===== src/rtl/axis_step_gen_if.sv =====
// Move-request and step/direction bundle between the move planner and one axis generator.
interface axis_step_gen_if;
    logic        start;
    logic        dir_in;
    logic [31:0] n_acc;
    logic [31:0] n_cruise;
    logic [31:0] n_dec;
    logic [31:0] period_start;
    logic [31:0] period_min;
    logic [31:0] period_delta;
    logic        step;
    logic        dir;
    logic        busy;
    logic        done;
    logic [31:0] steps_done;

    // Planner side: issues the move and watches the pins.
    modport master (
        output start, dir_in, n_acc, n_cruise, n_dec,
               period_start, period_min, period_delta,
        input  step, dir, busy, done, steps_done
    );

    // Generator side: accepts the move and drives the pins.
    modport slave (
        input  start, dir_in, n_acc, n_cruise, n_dec,
               period_start, period_min, period_delta,
        output step, dir, busy, done, steps_done
    );
endinterface


===== src/rtl/axis_step_gen.sv =====
// Single-axis STEP/DIR generator producing an accelerate/cruise/decelerate
// interval profile. One move is latched on start and then runs to completion.
module axis_step_gen #(
    parameter int PULSE_WIDTH = 10
) (
    input  logic            clk,
    input  logic            reset,
    axis_step_gen_if.slave  bus
);

    // Shortest interval that still leaves a low phase after the STEP pulse.
    localparam logic [31:0] MIN_EFF  = 32'(PULSE_WIDTH + 1);
    localparam logic [31:0] HIGH_CNT = 32'(PULSE_WIDTH - 1);

    typedef enum logic [1:0] {
        IDLE   = 2'd0,
        ACCEL  = 2'd1,
        CRUISE = 2'd2,
        DECEL  = 2'd3
    } state_t;

    state_t      state, state_next;

    // cnt is the number of steps still to issue in the current phase; when it
    // reaches zero the phase only waits out the last interval and then finishes.
    logic [31:0] cur, cur_next;
    logic [31:0] cnt, cnt_next;
    logic [31:0] timer, timer_next;
    logic [31:0] pulse_cnt, pulse_next;
    logic [31:0] cruise_q, cruise_next;
    logic [31:0] dec_q, dec_next;
    logic [31:0] min_q, min_next;
    logic [31:0] delta_q, delta_next;
    logic [31:0] steps_q, steps_next;
    logic        step_q, step_next;
    logic        dir_q, dir_next;
    logic        busy_q, busy_next;
    logic        done_q, done_next;

    logic [32:0] accel_floor;
    logic [31:0] accel_cur;
    logic [32:0] decel_sum;
    logic [31:0] decel_cur;
    logic [31:0] step_interval;
    logic [31:0] eff_interval;

    // Ramp arithmetic: the accel floor compare is done in 33 bits so that a
    // large min+delta cannot wrap, and the decel add saturates at all-ones.
    always_comb begin
        accel_floor   = {1'b0, min_q} + {1'b0, delta_q};
        accel_cur     = ({1'b0, cur} < accel_floor) ? min_q : (cur - delta_q);
        decel_sum     = {1'b0, cur} + {1'b0, delta_q};
        decel_cur     = decel_sum[32] ? 32'hFFFF_FFFF : decel_sum[31:0];
        step_interval = (state == DECEL) ? decel_cur : cur;
        eff_interval  = (step_interval < MIN_EFF) ? MIN_EFF : step_interval;
    end

    // Next-state and next-output logic: start acceptance in IDLE, step
    // issue and phase hand-off when the interval timer expires elsewhere.
    always_comb begin
        state_next  = state;
        cur_next    = cur;
        cnt_next    = cnt;
        timer_next  = timer;
        pulse_next  = pulse_cnt;
        cruise_next = cruise_q;
        dec_next    = dec_q;
        min_next    = min_q;
        delta_next  = delta_q;
        steps_next  = steps_q;
        step_next   = step_q;
        dir_next    = dir_q;
        busy_next   = busy_q;
        done_next   = 1'b0;

        if (step_q) begin
            if (pulse_cnt == 32'd0) begin
                step_next = 1'b0;
            end else begin
                pulse_next = pulse_cnt - 32'd1;
            end
        end

        case (state)
            IDLE: begin
                if (bus.start) begin
                    dir_next    = bus.dir_in;
                    steps_next  = 32'd0;
                    cur_next    = bus.period_start;
                    cruise_next = bus.n_cruise;
                    dec_next    = bus.n_dec;
                    min_next    = bus.period_min;
                    delta_next  = bus.period_delta;
                    timer_next  = 32'd0;
                    if (bus.n_acc != 32'd0) begin
                        state_next = ACCEL;
                        cnt_next   = bus.n_acc;
                        busy_next  = 1'b1;
                    end else if (bus.n_cruise != 32'd0) begin
                        state_next = CRUISE;
                        cnt_next   = bus.n_cruise;
                        busy_next  = 1'b1;
                    end else if (bus.n_dec != 32'd0) begin
                        state_next = DECEL;
                        cnt_next   = bus.n_dec;
                        busy_next  = 1'b1;
                    end else begin
                        cnt_next  = 32'd0;
                        done_next = 1'b1;
                    end
                end
            end
            default: begin
                if (timer != 32'd0) begin
                    timer_next = timer - 32'd1;
                end else if (cnt == 32'd0) begin
                    state_next = IDLE;
                    busy_next  = 1'b0;
                    done_next  = 1'b1;
                end else begin
                    step_next  = 1'b1;
                    pulse_next = HIGH_CNT;
                    steps_next = steps_q + 32'd1;
                    timer_next = eff_interval - 32'd1;
                    if (state == ACCEL) begin
                        cur_next = accel_cur;
                    end else if (state == DECEL) begin
                        cur_next = decel_cur;
                    end
                    // The last step of a phase hands straight over to the
                    // next non-empty phase so no cycle is lost in between.
                    if (cnt == 32'd1) begin
                        cnt_next = 32'd0;
                        if (state == ACCEL && cruise_q != 32'd0) begin
                            state_next = CRUISE;
                            cnt_next   = cruise_q;
                        end else if (state != DECEL && dec_q != 32'd0) begin
                            state_next = DECEL;
                            cnt_next   = dec_q;
                        end
                    end else begin
                        cnt_next = cnt - 32'd1;
                    end
                end
            end
        endcase
    end

    // State and datapath registers; reset clears everything so STEP drops at once.
    always_ff @(posedge clk or negedge reset) begin
        if (!reset) begin
            state     <= IDLE;
            cur       <= 32'd0;
            cnt       <= 32'd0;
            timer     <= 32'd0;
            pulse_cnt <= 32'd0;
            cruise_q  <= 32'd0;
            dec_q     <= 32'd0;
            min_q     <= 32'd0;
            delta_q   <= 32'd0;
            steps_q   <= 32'd0;
            step_q    <= 1'b0;
            dir_q     <= 1'b0;
            busy_q    <= 1'b0;
            done_q    <= 1'b0;
        end else begin
            state     <= state_next;
            cur       <= cur_next;
            cnt       <= cnt_next;
            timer     <= timer_next;
            pulse_cnt <= pulse_next;
            cruise_q  <= cruise_next;
            dec_q     <= dec_next;
            min_q     <= min_next;
            delta_q   <= delta_next;
            steps_q   <= steps_next;
            step_q    <= step_next;
            dir_q     <= dir_next;
            busy_q    <= busy_next;
            done_q    <= done_next;
        end
    end

    assign bus.step       = step_q;
    assign bus.dir        = dir_q;
    assign bus.busy       = busy_q;
    assign bus.done       = done_q;
    assign bus.steps_done = steps_q;

endmodule


===== src/flat_wrapper.sv =====
// flat-port wrapper written by rule: the top's interface ports become plain ports
module axis_step_gen_flat 
#(
    parameter int PULSE_WIDTH = 10
)
  (clk, reset, bus_start, bus_dir_in, bus_n_acc, bus_n_cruise, bus_n_dec, bus_period_start, bus_period_min, bus_period_delta, bus_step, bus_dir, bus_busy, bus_done, bus_steps_done);
  axis_step_gen_if bus_i ();
  input  logic clk;
  input  logic reset;
  input wire logic [$bits(bus_i.start)-1:0] bus_start;
  input wire logic [$bits(bus_i.dir_in)-1:0] bus_dir_in;
  input wire logic [$bits(bus_i.n_acc)-1:0] bus_n_acc;
  input wire logic [$bits(bus_i.n_cruise)-1:0] bus_n_cruise;
  input wire logic [$bits(bus_i.n_dec)-1:0] bus_n_dec;
  input wire logic [$bits(bus_i.period_start)-1:0] bus_period_start;
  input wire logic [$bits(bus_i.period_min)-1:0] bus_period_min;
  input wire logic [$bits(bus_i.period_delta)-1:0] bus_period_delta;
  output wire logic [$bits(bus_i.step)-1:0] bus_step;
  output wire logic [$bits(bus_i.dir)-1:0] bus_dir;
  output wire logic [$bits(bus_i.busy)-1:0] bus_busy;
  output wire logic [$bits(bus_i.done)-1:0] bus_done;
  output wire logic [$bits(bus_i.steps_done)-1:0] bus_steps_done;
  assign bus_i.start = bus_start;
  assign bus_i.dir_in = bus_dir_in;
  assign bus_i.n_acc = bus_n_acc;
  assign bus_i.n_cruise = bus_n_cruise;
  assign bus_i.n_dec = bus_n_dec;
  assign bus_i.period_start = bus_period_start;
  assign bus_i.period_min = bus_period_min;
  assign bus_i.period_delta = bus_period_delta;
  assign bus_step = bus_i.step;
  assign bus_dir = bus_i.dir;
  assign bus_busy = bus_i.busy;
  assign bus_done = bus_i.done;
  assign bus_steps_done = bus_i.steps_done;
  axis_step_gen #(.PULSE_WIDTH(PULSE_WIDTH)) u_core (.clk(clk), .reset(reset), .bus(bus_i));
endmodule

===== config.mk =====
export PLATFORM = asap7
export DESIGN_NAME = axis_step_gen_flat
export DESIGN_NICKNAME = d
export VERILOG_FILES = /design/src/rtl/axis_step_gen_if.sv /design/src/rtl/axis_step_gen.sv /design/src/flat_wrapper.sv
export SDC_FILE = /design/constraint.sdc
export NUM_CORES = 1
export LEC_CHECK = 0
export BUFFER_PORTS_ARGS = -buffer_cell BUFx2_ASAP7_75t_R
export CAP_MARGIN = 20
export CORE_UTILIZATION = 50
export CORNER = TC
export CTS_BUF_LIST = BUFx4_ASAP7_75t_R BUFx8_ASAP7_75t_R
export CTS_CLUSTER_DIAMETER = 8
export DETAILED_ROUTE_END_ITERATION = 12
export HOLD_SLACK_MARGIN = 2.0
export PLACE_DENSITY = 0.73
export SYNTH_ARGS = -nofsm -noshare
export SYNTH_HDL_FRONTEND = slang
export SYNTH_SLANG_ARGS = --single-unit

===== constraint.sdc =====
# times in ps, capacitances in fF
create_clock -name clk -period 1065 [get_ports clk]
set_clock_uncertainty 10 [all_clocks]
set_input_delay 213 -clock clk [delete_from_list [all_inputs] [get_ports clk]]
set_output_delay 213 -clock clk [all_outputs]
set_load 1 [all_outputs]

==> results of run 1 <==
## worst register-to-register path, stage by stage (launching register included)
cell and delay [ps]:
DFFASRHQNx1 88, OR2x2 41, FAx1 24, INVx1 20
MAJx2 31, AO211x2 30, AO21x1 29, AO211x2 42
AO21x1 89, BUFx3 71, AO22x1 40, AND5x1 42
AND5x1 42, AND5x1 56, OA21x2 47, AND3x1 91
AND5x1 63, AO221x1 22
## cell families (layout without fill, tap and decap cells)
logic type	count (synthesis)	count (layout)	synth area share, %
xor+xnor	180	180	7.82
simple gates	949	949	23.7
fa+ha+maj	90	90	3.31
compound gates	923	923	29.0
other cells	1	294	0.0118
flops	294	294	30.2
buf+inv	385	526	6.08
## per-stage QoR
| step | power [mW] | worst slack (ps) |
|---|---|---|
| 4_1_cts | 0.585 | 181 |
| 2_1_floorplan | 0.249 | 216 |
| 5_1_grt | 0.600 | 142 |
| 3_5_place_dp | 0.273 | 182 |
| 3_3_place_gp | 0.273 | 190 |
| 6_report | 0.584 | 164 |
## worst paths after layout
check	startpoint	endpoint	slack [ps]	cells after the start
setup reg to reg	u_core.delta_q[0]$_DFFE_PN0P_	u_core.timer[18]$_DFFE_PN0P_	164	17
max in group asynchronous	reset	u_core.cur[13]$_DFFE_PN0P_	703	3
min in group asynchronous	reset	u_core.min_q[23]$_DFFE_PN0P_	116	1
hold reg to reg	u_core.bus.busy$_DFFE_PN0P_	u_core.bus.busy$_DFFE_PN0P_	51	1
hold / removal	u_core.bus.busy$_DFFE_PN0P_	u_core.bus.busy$_DFFE_PN0P_	51	1
setup / recovery	u_core.delta_q[0]$_DFFE_PN0P_	u_core.timer[18]$_DFFE_PN0P_	164	17
## layout make-up
cell class	instances	area, um2	share of cell area, %
clock inverters	17	1.72	0.422
inverters	196	8.59	2.11
tie cells	294	12.9	3.16
repair buffers	254	20.3	4.98
flip-flops and latches	294	111	27.4
multi-input cells	2142	236	57.8
well taps	251	7.32	1.80
clock buffers	59	9.59	2.35
## where the power goes
| group | internal (mW) | total [mW] | switching, mW |
|---|---|---|---|
| Clock | 0.178 | 0.315 | 0.137 |
| Combinational | 0.0125 | 0.0358 | 0.0229 |
| Sequential | 0.233 | 0.234 | 0.00000000000510 |
## flip-flops by register name, summed over array words and instances, names as in the netlist, 32 cells and up
| register | count |
|---|---|
| u_core.timer | 32 |
| u_core.cruise_q | 32 |
| u_core.delta_q | 32 |
| u_core.bus.steps_done | 32 |
| u_core.cnt | 32 |
| u_core.min_q | 32 |
| u_core.cur | 32 |
| u_core.pulse_cnt | 32 |
| u_core.dec_q | 32 |
## routing by layer
| metal | part of all wire [%] | routed length, um | vias to the layer above |
|---|---|---|---|
| M1 | - | - | 10624 |
| M2 | 35 | 3410 | 16553 |
| M3 | 48 | 4650 | 2382 |
| M4 | 14 | 1340 | 266 |
| M5 | 2.8 | 275 | 0 |
| M6 | 0 | 0 | 0 |
| M7 | 0 | 0 | - |
## placed cells by master, fill, tap and decap left out, types with 70 or more instances in the layout
cell	netlist	routed
AND3x1	112	112
OAI21x1	103	103
XNOR2x2	105	105
OR3x1	84	84
INVx1	195	195
NAND2x1	148	148
MAJx2	84	84
AND2x2	148	148
XOR2x2	74	74
BUFx2	184	230
OR2x2	98	98
NOR2x1	166	166
AND4x1	70	70
DFFASRHQNx1	294	294
OA21x2	161	161
TIEHIx1	1	294
AO21x1	329	329
==> results by group, run 1 <==
Cells and area
  • Fill count: 3794
  • Diode count: 0
  • Nets: 3426
  • Area growth syn-to-layout: 10.2%
  • Share of post-route cells with drive strength above 1: 34.4%
  • Finished Cell Area: 407 um2
  • Final non-filler cell total: 3507
  • Layout Utilization: 55.7%

Drt
  • Wire per inst: 2.76 um
  • Drt total wl: 9680 um
  • Antenna-violating nets left: 0
  • DR vias: 29825
  • Number of remaining DRC errors: 0
  • Initial DRT Pass Iterations: 6
  • Initial DRC Count: 876
  • Via density: 8.50

CTS
  • TritonCTS clock tree: done
  • Worst skew pair latency: 92 ps
  • Cts hold-fix bufs: 0
  • Clock transition at the registers of the reported paths: 15 ps
  • H-tree depth: 2
  • Clk sinks: 294
  • CTS resizes: 0
  • Total CTS buffers: 42
  • CTS max path bufs: 3
  • Clock Tree Root: BUFx8
  • Postcts setup bufs: 0

Timing
  • WHS: 50.8 ps
  • Final Cycle Share: 84.6%
  • Max Slew Vio Count: 0
  • Relative slew slack: 23.7%
  • Min Clock Period, post-route: 901 ps
  • Final setup violation count: 0
  • Sum Neg Setup Slack: 0 ps
  • Peak Freq: 1.11 GHz
  • Final hold violations: 0
  • Slew @ Worst Pin: 244 ps
  • RSZ-0062 raised after global routing: false

Outcome
  • Outcome: finished clean

Place
  • DP Area: 395 um2
  • Gpl congestion: 0.629
  • Hpwl dp: 7350 um
  • Buffers added on ports: 231
  • DP Cell Count: 3428

Yosys
  • Yosys warns: 1
  • Register area share after synthesis: 30.2%
  • Post-synthesis register bit count: 294
  • Post-synth ARST share: 100%
  • Most common cell in the netlist: AO21x1
  • Top cell type's share of synthesized area: 30.2%
  • Most frequent cells after synthesis: AO21x1 (329), DFFASRHQNx1 (294), INVx1 (195)
  • Most used DFF post-synth: DFFASRHQNx1
  • Synth area leader: DFFASRHQNx1
  • Synthesized cell area: 370 um2
  • Cells after Synth: 2822
  • Mapped Avg Cell Area: 0.131 um2
  • Largest cells by area after synthesis: DFFASRHQNx1 (30%), AO21x1 (7.8%), XNOR2x2 (4.6%)
  • Library cells used by synthesis: 45

Critical path
  • Worst stage delay on the critical path: 91 ps
  • Crit Path Max Fanout: 27
  • WP data required: 1121 ps
  • CP bufs+invs: 2
  • Crit-path cells: OR2x2, FAx1, INVx1, MAJx2, AO211x2, AO21x1, AO211x2, AO21x1, BUFx3, AO22x1, AND5x1, AND5x1, AND5x1, OA21x2, AND3x1, AND5x1, AO221x1
  • Crit path top cell by count: AND5x1
  • Worst EP arrival: 957 ps
  • Slowest CP cell: AND3x1
  • CP endpoint kind: register
  • WS Path Type: register to register
  • Startpoint types: register
  • Critical path's top delay family: simple AND/OR/NAND/NOR gates

Power
  • Leakage: 406 nW
  • VDD IR-drop max: 1.02 mV
  • Power Density: 1430 nW/um2

Global routing
  • Largest net degree at the start of global routing: 142
  • GR peak layer: M2
  • GR Util All Layers: 13.1%
  • Routing usage on M4: 3.66%
  • M2 GRT Util: 32.1%
  • Grt ovf: 0
  • Number of global-route vias before repair: 26246
  • GRT M3 Usage: 25.9%
  • First-pass GRT wire length: 14500 um

Floorplanning
  • Die ar.: 852 um2
  • Die Ht: 29.2 um
  • Row count: 100
  • Starting Density: 50.5%
  • Core area: 732 um2
  • Ports: 232
  • Die width: 29.2 um

Job
  • MaxCap Viol Count: 0

Hold path
  • HP Class: register to register
Note: power is estimated with default switching activity, not from simulation.
==> inputs of run 2 (changes only) <==
==> constraint.sdc (replaced) <==
# times in ps, capacitances in fF
create_clock -name clk -period 920 [get_ports clk]
set_clock_uncertainty 10 [all_clocks]
set_input_delay 184 -clock clk [delete_from_list [all_inputs] [get_ports clk]]
set_output_delay 184 -clock clk [all_outputs]
set_load 1 [all_outputs]
==> run 2 against run 1 <==
Net effect:
- combinational power increased by 12%
- highest routed layer unchanged
- sequential power increased by 16%
- clock power increased by 22%
- worst hold slack improved by 1.7 ps
- the flow now finishes with violations (max-slew violations)
- via count about the same
- utilization increased by 0.11 points
- cell count increased by 0.26%
- design area increased by 0.20%
- non-clock buffer count increased by 10
- register-to-register slack got worse by 120 ps
- sequential cell count unchanged
- sequential share of layout area decreased by 0.054 points
==> results by group, run 2 (synthesis results as in run 1) <==
Outcome
  • Outcome: finished with violations
  • Violated checks: max-slew violations

Global routing
  • First-pass GRT wire length: 14500 um
  • Largest net degree at the start of global routing: 165
  • GR Util All Layers: 13.0%
  • Number of global-route vias before repair: 26238
  • Grt ovf: 0

Critical path
  • WP data required: 978 ps
  • WS Path Type: register to register
  • CP bufs+invs: 2
  • Startpoint types: register
  • Crit Path Max Fanout: 26
  • R2R Path End: u_core.timer[18]$_DFFE_PN0P_
  • Crit-path cells: OR2x2, FAx1, INVx1, MAJx2, AO211x2, AO21x1, AO211x2, AO21x1, BUFx3, AND2x2, AO32x1, AND3x1, AND5x1, AND5x1, OA21x2, AND3x1, AND5x1, AO221x1
  • Slowest CP cell: AND3x1
  • Worst EP arrival: 930 ps
  • Worst stage delay on the critical path: 91 ps
  • Reg-to-Reg Start: u_core.delta_q[0]$_DFFE_PN0P_
  • Worst Reg-to-Reg Cells: 18
  • CP endpoint kind: register
  • Critical path's top delay family: simple AND/OR/NAND/NOR gates
  • Crit path top cell by count: AND5x1
  • Register-to-register path setup slack: 48 ps

Place
  • Pre-CTS setup slack: 58.4 ps
  • Hpwl dp: 7280 um
  • Buffers added on ports: 231
  • Gpl congestion: 0.629

Hold path
  • Worst hold path depth: 1
  • HP Class: register to register
  • Hold EP: u_core.bus.busy$_DFFE_PN0P_
  • Hold Crit Start: u_core.bus.busy$_DFFE_PN0P_

Timing
  • RSZ-0062 raised after global routing: false
  • Final hold violations: 0
  • Slew @ Worst Pin: 364 ps
  • Final setup violation count: 0
  • Final Cycle Share: 94.8%
  • Sum Neg Setup Slack: 0 ps
  • Relative slew slack: -13.8%
  • Min Clock Period, post-route: 872 ps
  • Final setup margin: 48.0 ps
  • Peak Freq: 1.15 GHz
  • Max Slew Vio Count: 73

Drt
  • DR WL M4: 1280 um
  • Initial DRC Count: 861
  • DR vias: 29837
  • DR WL M3: 4590 um
  • Drt total wl: 9610 um
  • WL M2: 3430 um
  • Via density: 8.49
  • Number of remaining DRC errors: 0
  • Antenna-violating nets left: 0
  • Initial DRT Pass Iterations: 4
  • Wire per inst: 2.73 um

CTS
  • Cts hold-fix bufs: 0
  • CTS resizes: 0
  • Clock Tree Root: BUFx8
  • Postcts setup bufs: 0
  • CTS max path bufs: 3
  • Clock transition at the registers of the reported paths: 15 ps
  • Worst skew pair latency: 92 ps
  • TritonCTS clock tree: done
  • Clk sinks: 294
  • Total CTS buffers: 42
  • H-tree depth: 2

Floorplanning
  • Ports: 232
  • Die width: 29.2 um
  • Starting Density: 50.5%
  • Die Ht: 29.2 um
  • Row count: 100
  • Core area: 732 um2
  • Die ar.: 852 um2

Cells and area
  • Storage element area: 111 um2
  • Area growth syn-to-layout: 10.5%
  • Most common cell after layout, fill and taps aside: AO21x1
  • Nets: 3436
  • Area occupied by multi-input gates: 236 um2
  • Diode count: 0
  • Share of post-route cells with drive strength above 1: 34.5%
  • Fill count: 3867
  • Most frequent cells in the layout: AO21x1 (329), DFFASRHQNx1 (294), TIEHIx1 (294)

Power
  • VDD IR-drop max: 1.24 mV
  • Power Density: 1700 nW/um2
  • Leakage: 408 nW

Job
  • MaxCap Viol Count: 0
==> run 2: stage by stage <==
| step | total power [mW] | utilization, % | cell area, um2 | instances | hold WS (ps) |
|---|---|---|---|---|---|
| 2_1_floorplan | 0.288 | - | 382 | 3115 | 45.1 |
| 3_3_place_gp | 0.316 | 54.1 | 396 | 3440 | 51.1 |
| 3_5_place_dp | 0.316 | 54.1 | 396 | 3440 | 52.4 |
| 4_1_cts | 0.695 | 55.7 | 408 | 3515 | 53.1 |
| 5_1_grt | 0.712 | 55.8 | 408 | 3516 | 55.2 |
| 6_report | 0.694 | 55.8 | 408 | 3516 | 52.5 |
==> run 2: area by class of cell <==
class | count | share of cell area [%]
sequential | 294 | 27.3
timing repair buffer | 264 | 5.01
tap | 251 | 1.79
tie | 294 | 3.15
clock inverter | 10 | 0.336
inverter | 196 | 2.10
multi-input combinational | 2142 | 57.7
clock buffer | 65 | 2.59
==> run 2: worst max path at each step <==
stage	from	end	slack (ps)	cells after the start
3_3_place_gp	bus_start	u_core.bus.steps_done[31]$_DFFE_PN0P_	66	14
6_report	u_core.delta_q[0]$_DFFE_PN0P_	u_core.timer[18]$_DFFE_PN0P_	48	18
5_1_grt	u_core.delta_q[0]$_DFFE_PN0P_	u_core.timer[18]$_DFFE_PN0P_	32	18
3_5_place_dp	bus_start	u_core.bus.steps_done[31]$_DFFE_PN0P_	58	14
2_1_floorplan	bus_start	u_core.bus.steps_done[31]$_DFFE_PN0P_	100	15
4_1_cts	u_core.delta_q[0]$_DFFE_PN0P_	u_core.timer[18]$_DFFE_PN0P_	62	18
==> run 2: power breakdown <==
| part | internal, mW | leakage [nW] | switching (mW) |
|---|---|---|---|
| Sequential | 0.271 | 52.2 | 0.00000000000576 |
| Clock | 0.224 | 15.4 | 0.159 |
| Combinational | 0.0134 | 341 | 0.0264 |
==> run 2: layer usage <==
| layer | share of wire (%) | global-route usage (%) | vias up |
|---|---|---|---|
| M6 | 0 | 0 | 0 |
| M3 | 48 | 25.8 | 2388 |
| M1 | - | - | 10642 |
| M4 | 13 | 3.23 | 274 |
| M5 | 3.3 | 2.69 | 0 |
| M7 | 0 | 0 | - |
| M2 | 36 | 32.1 | 16533 |
==> run 2: worst register-to-register path: stages (launching register included) <==
cell,delay (ps)
DFFASRHQNx1,89
OR2x2,41
FAx1,24
INVx1,20
MAJx2,31
AO211x2,30
AO21x1,28
AO211x2,42
AO21x1,67
BUFx3,60
AND2x2,31
AO32x1,25
AND3x1,26
AND5x1,43
AND5x1,56
OA21x2,48
AND3x1,91
AND5x1,65
AO221x1,22
==> inputs of run 3 (changes only) <==
--- a/config.mk
+++ b/config.mk
@@ -10,10 +10,9 @@
 export CORE_UTILIZATION = 50
 export CORNER = TC
 export CTS_BUF_LIST = BUFx4_ASAP7_75t_R BUFx8_ASAP7_75t_R
-export CTS_CLUSTER_DIAMETER = 8
 export DETAILED_ROUTE_END_ITERATION = 12
 export HOLD_SLACK_MARGIN = 2.0
-export PLACE_DENSITY = 0.73
+export PLACE_DENSITY = 0.7
 export SYNTH_ARGS = -nofsm -noshare
 export SYNTH_HDL_FRONTEND = slang
 export SYNTH_SLANG_ARGS = --single-unit
==> run 3 against run 2 <==
Net effect:
- the flow now finishes without violations
- total power decreased by 3.0%
- clock-buffer cell count is 5 lower
- sequential share of layout area fell by 0.060 points
- largest power group unchanged
- design area increased by 0.22%
- critical path type unchanged
- global-route usage increased by 0.14 points
- non-clock buffer count grew 15
==> results by group, run 3 (synthesis results as in run 1) <==
Outcome
  • Outcome: finished clean

Cells and area
  • Share of post-route cells with drive strength above 1: 34.8%
  • Most frequent cells in the layout: AO21x1 (329), DFFASRHQNx1 (294), TIEHIx1 (294)
  • Nets: 3449
  • Fill count: 3862
  • Layout Utilization: 55.9%
  • Most common cell after layout, fill and taps aside: AO21x1
  • Area growth syn-to-layout: 10.7%
  • Diode count: 0

CTS
  • Worst skew pair latency: 90 ps
  • Cts hold-fix bufs: 0
  • Clock transition at the registers of the reported paths: 16 ps
  • Total CTS buffers: 40
  • CTS resizes: 0
  • H-tree depth: 2
  • Postcts setup bufs: 0
  • Clk sinks: 294
  • TritonCTS clock tree: done
  • CTS max path bufs: 3
  • Clock Tree Root: BUFx8

Drt
  • Number of remaining DRC errors: 0
  • Antenna-violating nets left: 0
  • Drt total wl: 9750 um
  • Via density: 8.48
  • DR vias: 29898
  • Initial DRT Pass Iterations: 4
  • WL M2: 3510 um
  • DR WL M4: 1370 um
  • Initial DRC Count: 754
  • DR WL M3: 4640 um
  • Wire per inst: 2.76 um

Timing
  • RSZ-0062 raised after global routing: false
  • Sum Neg Setup Slack: 0 ps
  • Slew @ Worst Pin: 311 ps
  • Final hold violations: 0
  • Peak Freq: 1.17 GHz
  • Relative slew slack: 2.82%
  • Max Slew Vio Count: 0
  • Final Cycle Share: 93.0%
  • Min Clock Period, post-route: 856 ps
  • Final setup violation count: 0

Place
  • Hpwl dp: 7370 um
  • Gpl congestion: 0.623
  • Buffers added on ports: 231

Critical path
  • R2R Path End: u_core.timer[19]$_DFFE_PN0P_
  • CP endpoint kind: register
  • CP bufs+invs: 3
  • Startpoint types: register
  • Stages on the worst setup path: 17
  • Crit path top cell by count: AND5x1
  • Crit-path cells: FAx1, INVx1, MAJx2, AO211x2, AO21x1, AO211x2, AO21x1, BUFx3, AO22x1, AND5x1, AND5x1, AND5x1, OA21x2, AND3x1, BUFx3, AND5x1, OR3x1
  • Worst stage delay on the critical path: 100 ps
  • Critical path endpoint: u_core.timer[19]$_DFFE_PN0P_
  • Crit Path Max Fanout: 25
  • WS Path Type: register to register
  • Reg-to-Reg Start: u_core.cur[1]$_DFFE_PN0P_
  • WP data required: 976 ps
  • Slowest CP cell: DFFASRHQNx1
  • Worst Reg-to-Reg Cells: 17
  • Critical path's top delay family: simple AND/OR/NAND/NOR gates
  • Crit path from: u_core.cur[1]$_DFFE_PN0P_
  • Worst EP arrival: 912 ps
  • Register-to-register path setup slack: 64 ps

Power
  • Power Density: 1650 nW/um2
  • P_int: 0.492 mW
  • Net switching power figure: 0.181 mW
  • Clk pwr share: 53.8%
  • Comb power frac: 6.1%
  • Net Sw Frac: 26.9%
  • Sequential power share: 40.2%
  • Leakage: 411 nW
  • VDD IR-drop max: 0.950 mV
  • Final Power: 0.673 mW

Global routing
  • Grt ovf: 0
  • First-pass GRT wire length: 14600 um
  • Largest net degree at the start of global routing: 112
  • Number of global-route vias before repair: 26133
  • GR Util All Layers: 13.2%

Floorplanning
  • Core area: 732 um2
  • Die ar.: 852 um2
  • Ports: 232
  • Row count: 100
  • Die width: 29.2 um
  • Starting Density: 50.5%
  • Die Ht: 29.2 um

Job
  • MaxCap Viol Count: 0

Hold path
  • HP Class: register to register
-- run 3: changes by cell type in the layout (fill, tap and decap cells not counted), sizes merged --
| cell | change |
|---|---|
| BUF | +10 |
| INV | +1 |
-- run 3: worst min path at each step --
stage | from | endpoint | slack (ps) | depth (start not counted)
3_3_place_gp | u_core.pulse_cnt[31]$_DFF_PN0_ | u_core.pulse_cnt[31]$_DFF_PN0_ | 51 | 1
6_report | u_core.bus.busy$_DFFE_PN0P_ | u_core.bus.busy$_DFFE_PN0P_ | 52 | 1
4_1_cts | u_core.bus.busy$_DFFE_PN0P_ | u_core.bus.busy$_DFFE_PN0P_ | 52 | 1
5_1_grt | u_core.bus.busy$_DFFE_PN0P_ | u_core.bus.busy$_DFFE_PN0P_ | 53 | 1
2_1_floorplan | u_core.bus.busy$_DFFE_PN0P_ | u_core.bus.busy$_DFFE_PN0P_ | 45 | 1
3_5_place_dp | u_core.bus.busy$_DFFE_PN0P_ | u_core.bus.busy$_DFFE_PN0P_ | 52 | 1
-- run 3: metrics by stage --
stage / setup slack [ps] / hold WS, ps / area, um2 / instances
detailed placement: 60.5 / 51.8 / 397 / 3454
global placement: 63.9 / 51.2 / 397 / 3454
global route: 48.7 / 53.4 / 409 / 3527
floorplan: 99.7 / 45.1 / 382 / 3115
CTS: 79.5 / 52.3 / 408 / 3525
finish: 64.4 / 52.5 / 409 / 3527
-- run 3: area by class of cell --
class / count / area (um2) / area share, %
multi-input combinational: 2142 / 236 / 57.6
sequential: 294 / 111 / 27.2
timing repair buffer: 279 / 22.2 / 5.44
tie: 294 / 12.9 / 3.14
clock buffer: 60 / 9.77 / 2.39
inverter: 196 / 8.59 / 2.10
tap: 251 / 7.32 / 1.79
clock inverter: 11 / 1.30 / 0.317
-- run 3: metal layers --
layer,GRT usage (%),share of wire [%],up-vias
M7,0,0,-
M2,32.5,36,16630
M6,0,0,0
M3,26.0,48,2366
M5,2.17,2.3,2
M1,-,-,10668
M4,4.00,14,232
-- run 3: power by group through the flow --
| stage | logic (mW) | registers, mW | clock network, mW |
|---|---|---|---|
| 3_3_place_gp | 0.0395 | 0.277 | 0 |
| 5_1_grt | 0.0434 | 0.270 | 0.378 |
| 3_5_place_dp | 0.0397 | 0.277 | 0 |
| 6_report | 0.0409 | 0.270 | 0.362 |
| 2_1_floorplan | 0.0114 | 0.277 | 0 |
| 4_1_cts | 0.0397 | 0.270 | 0.364 |
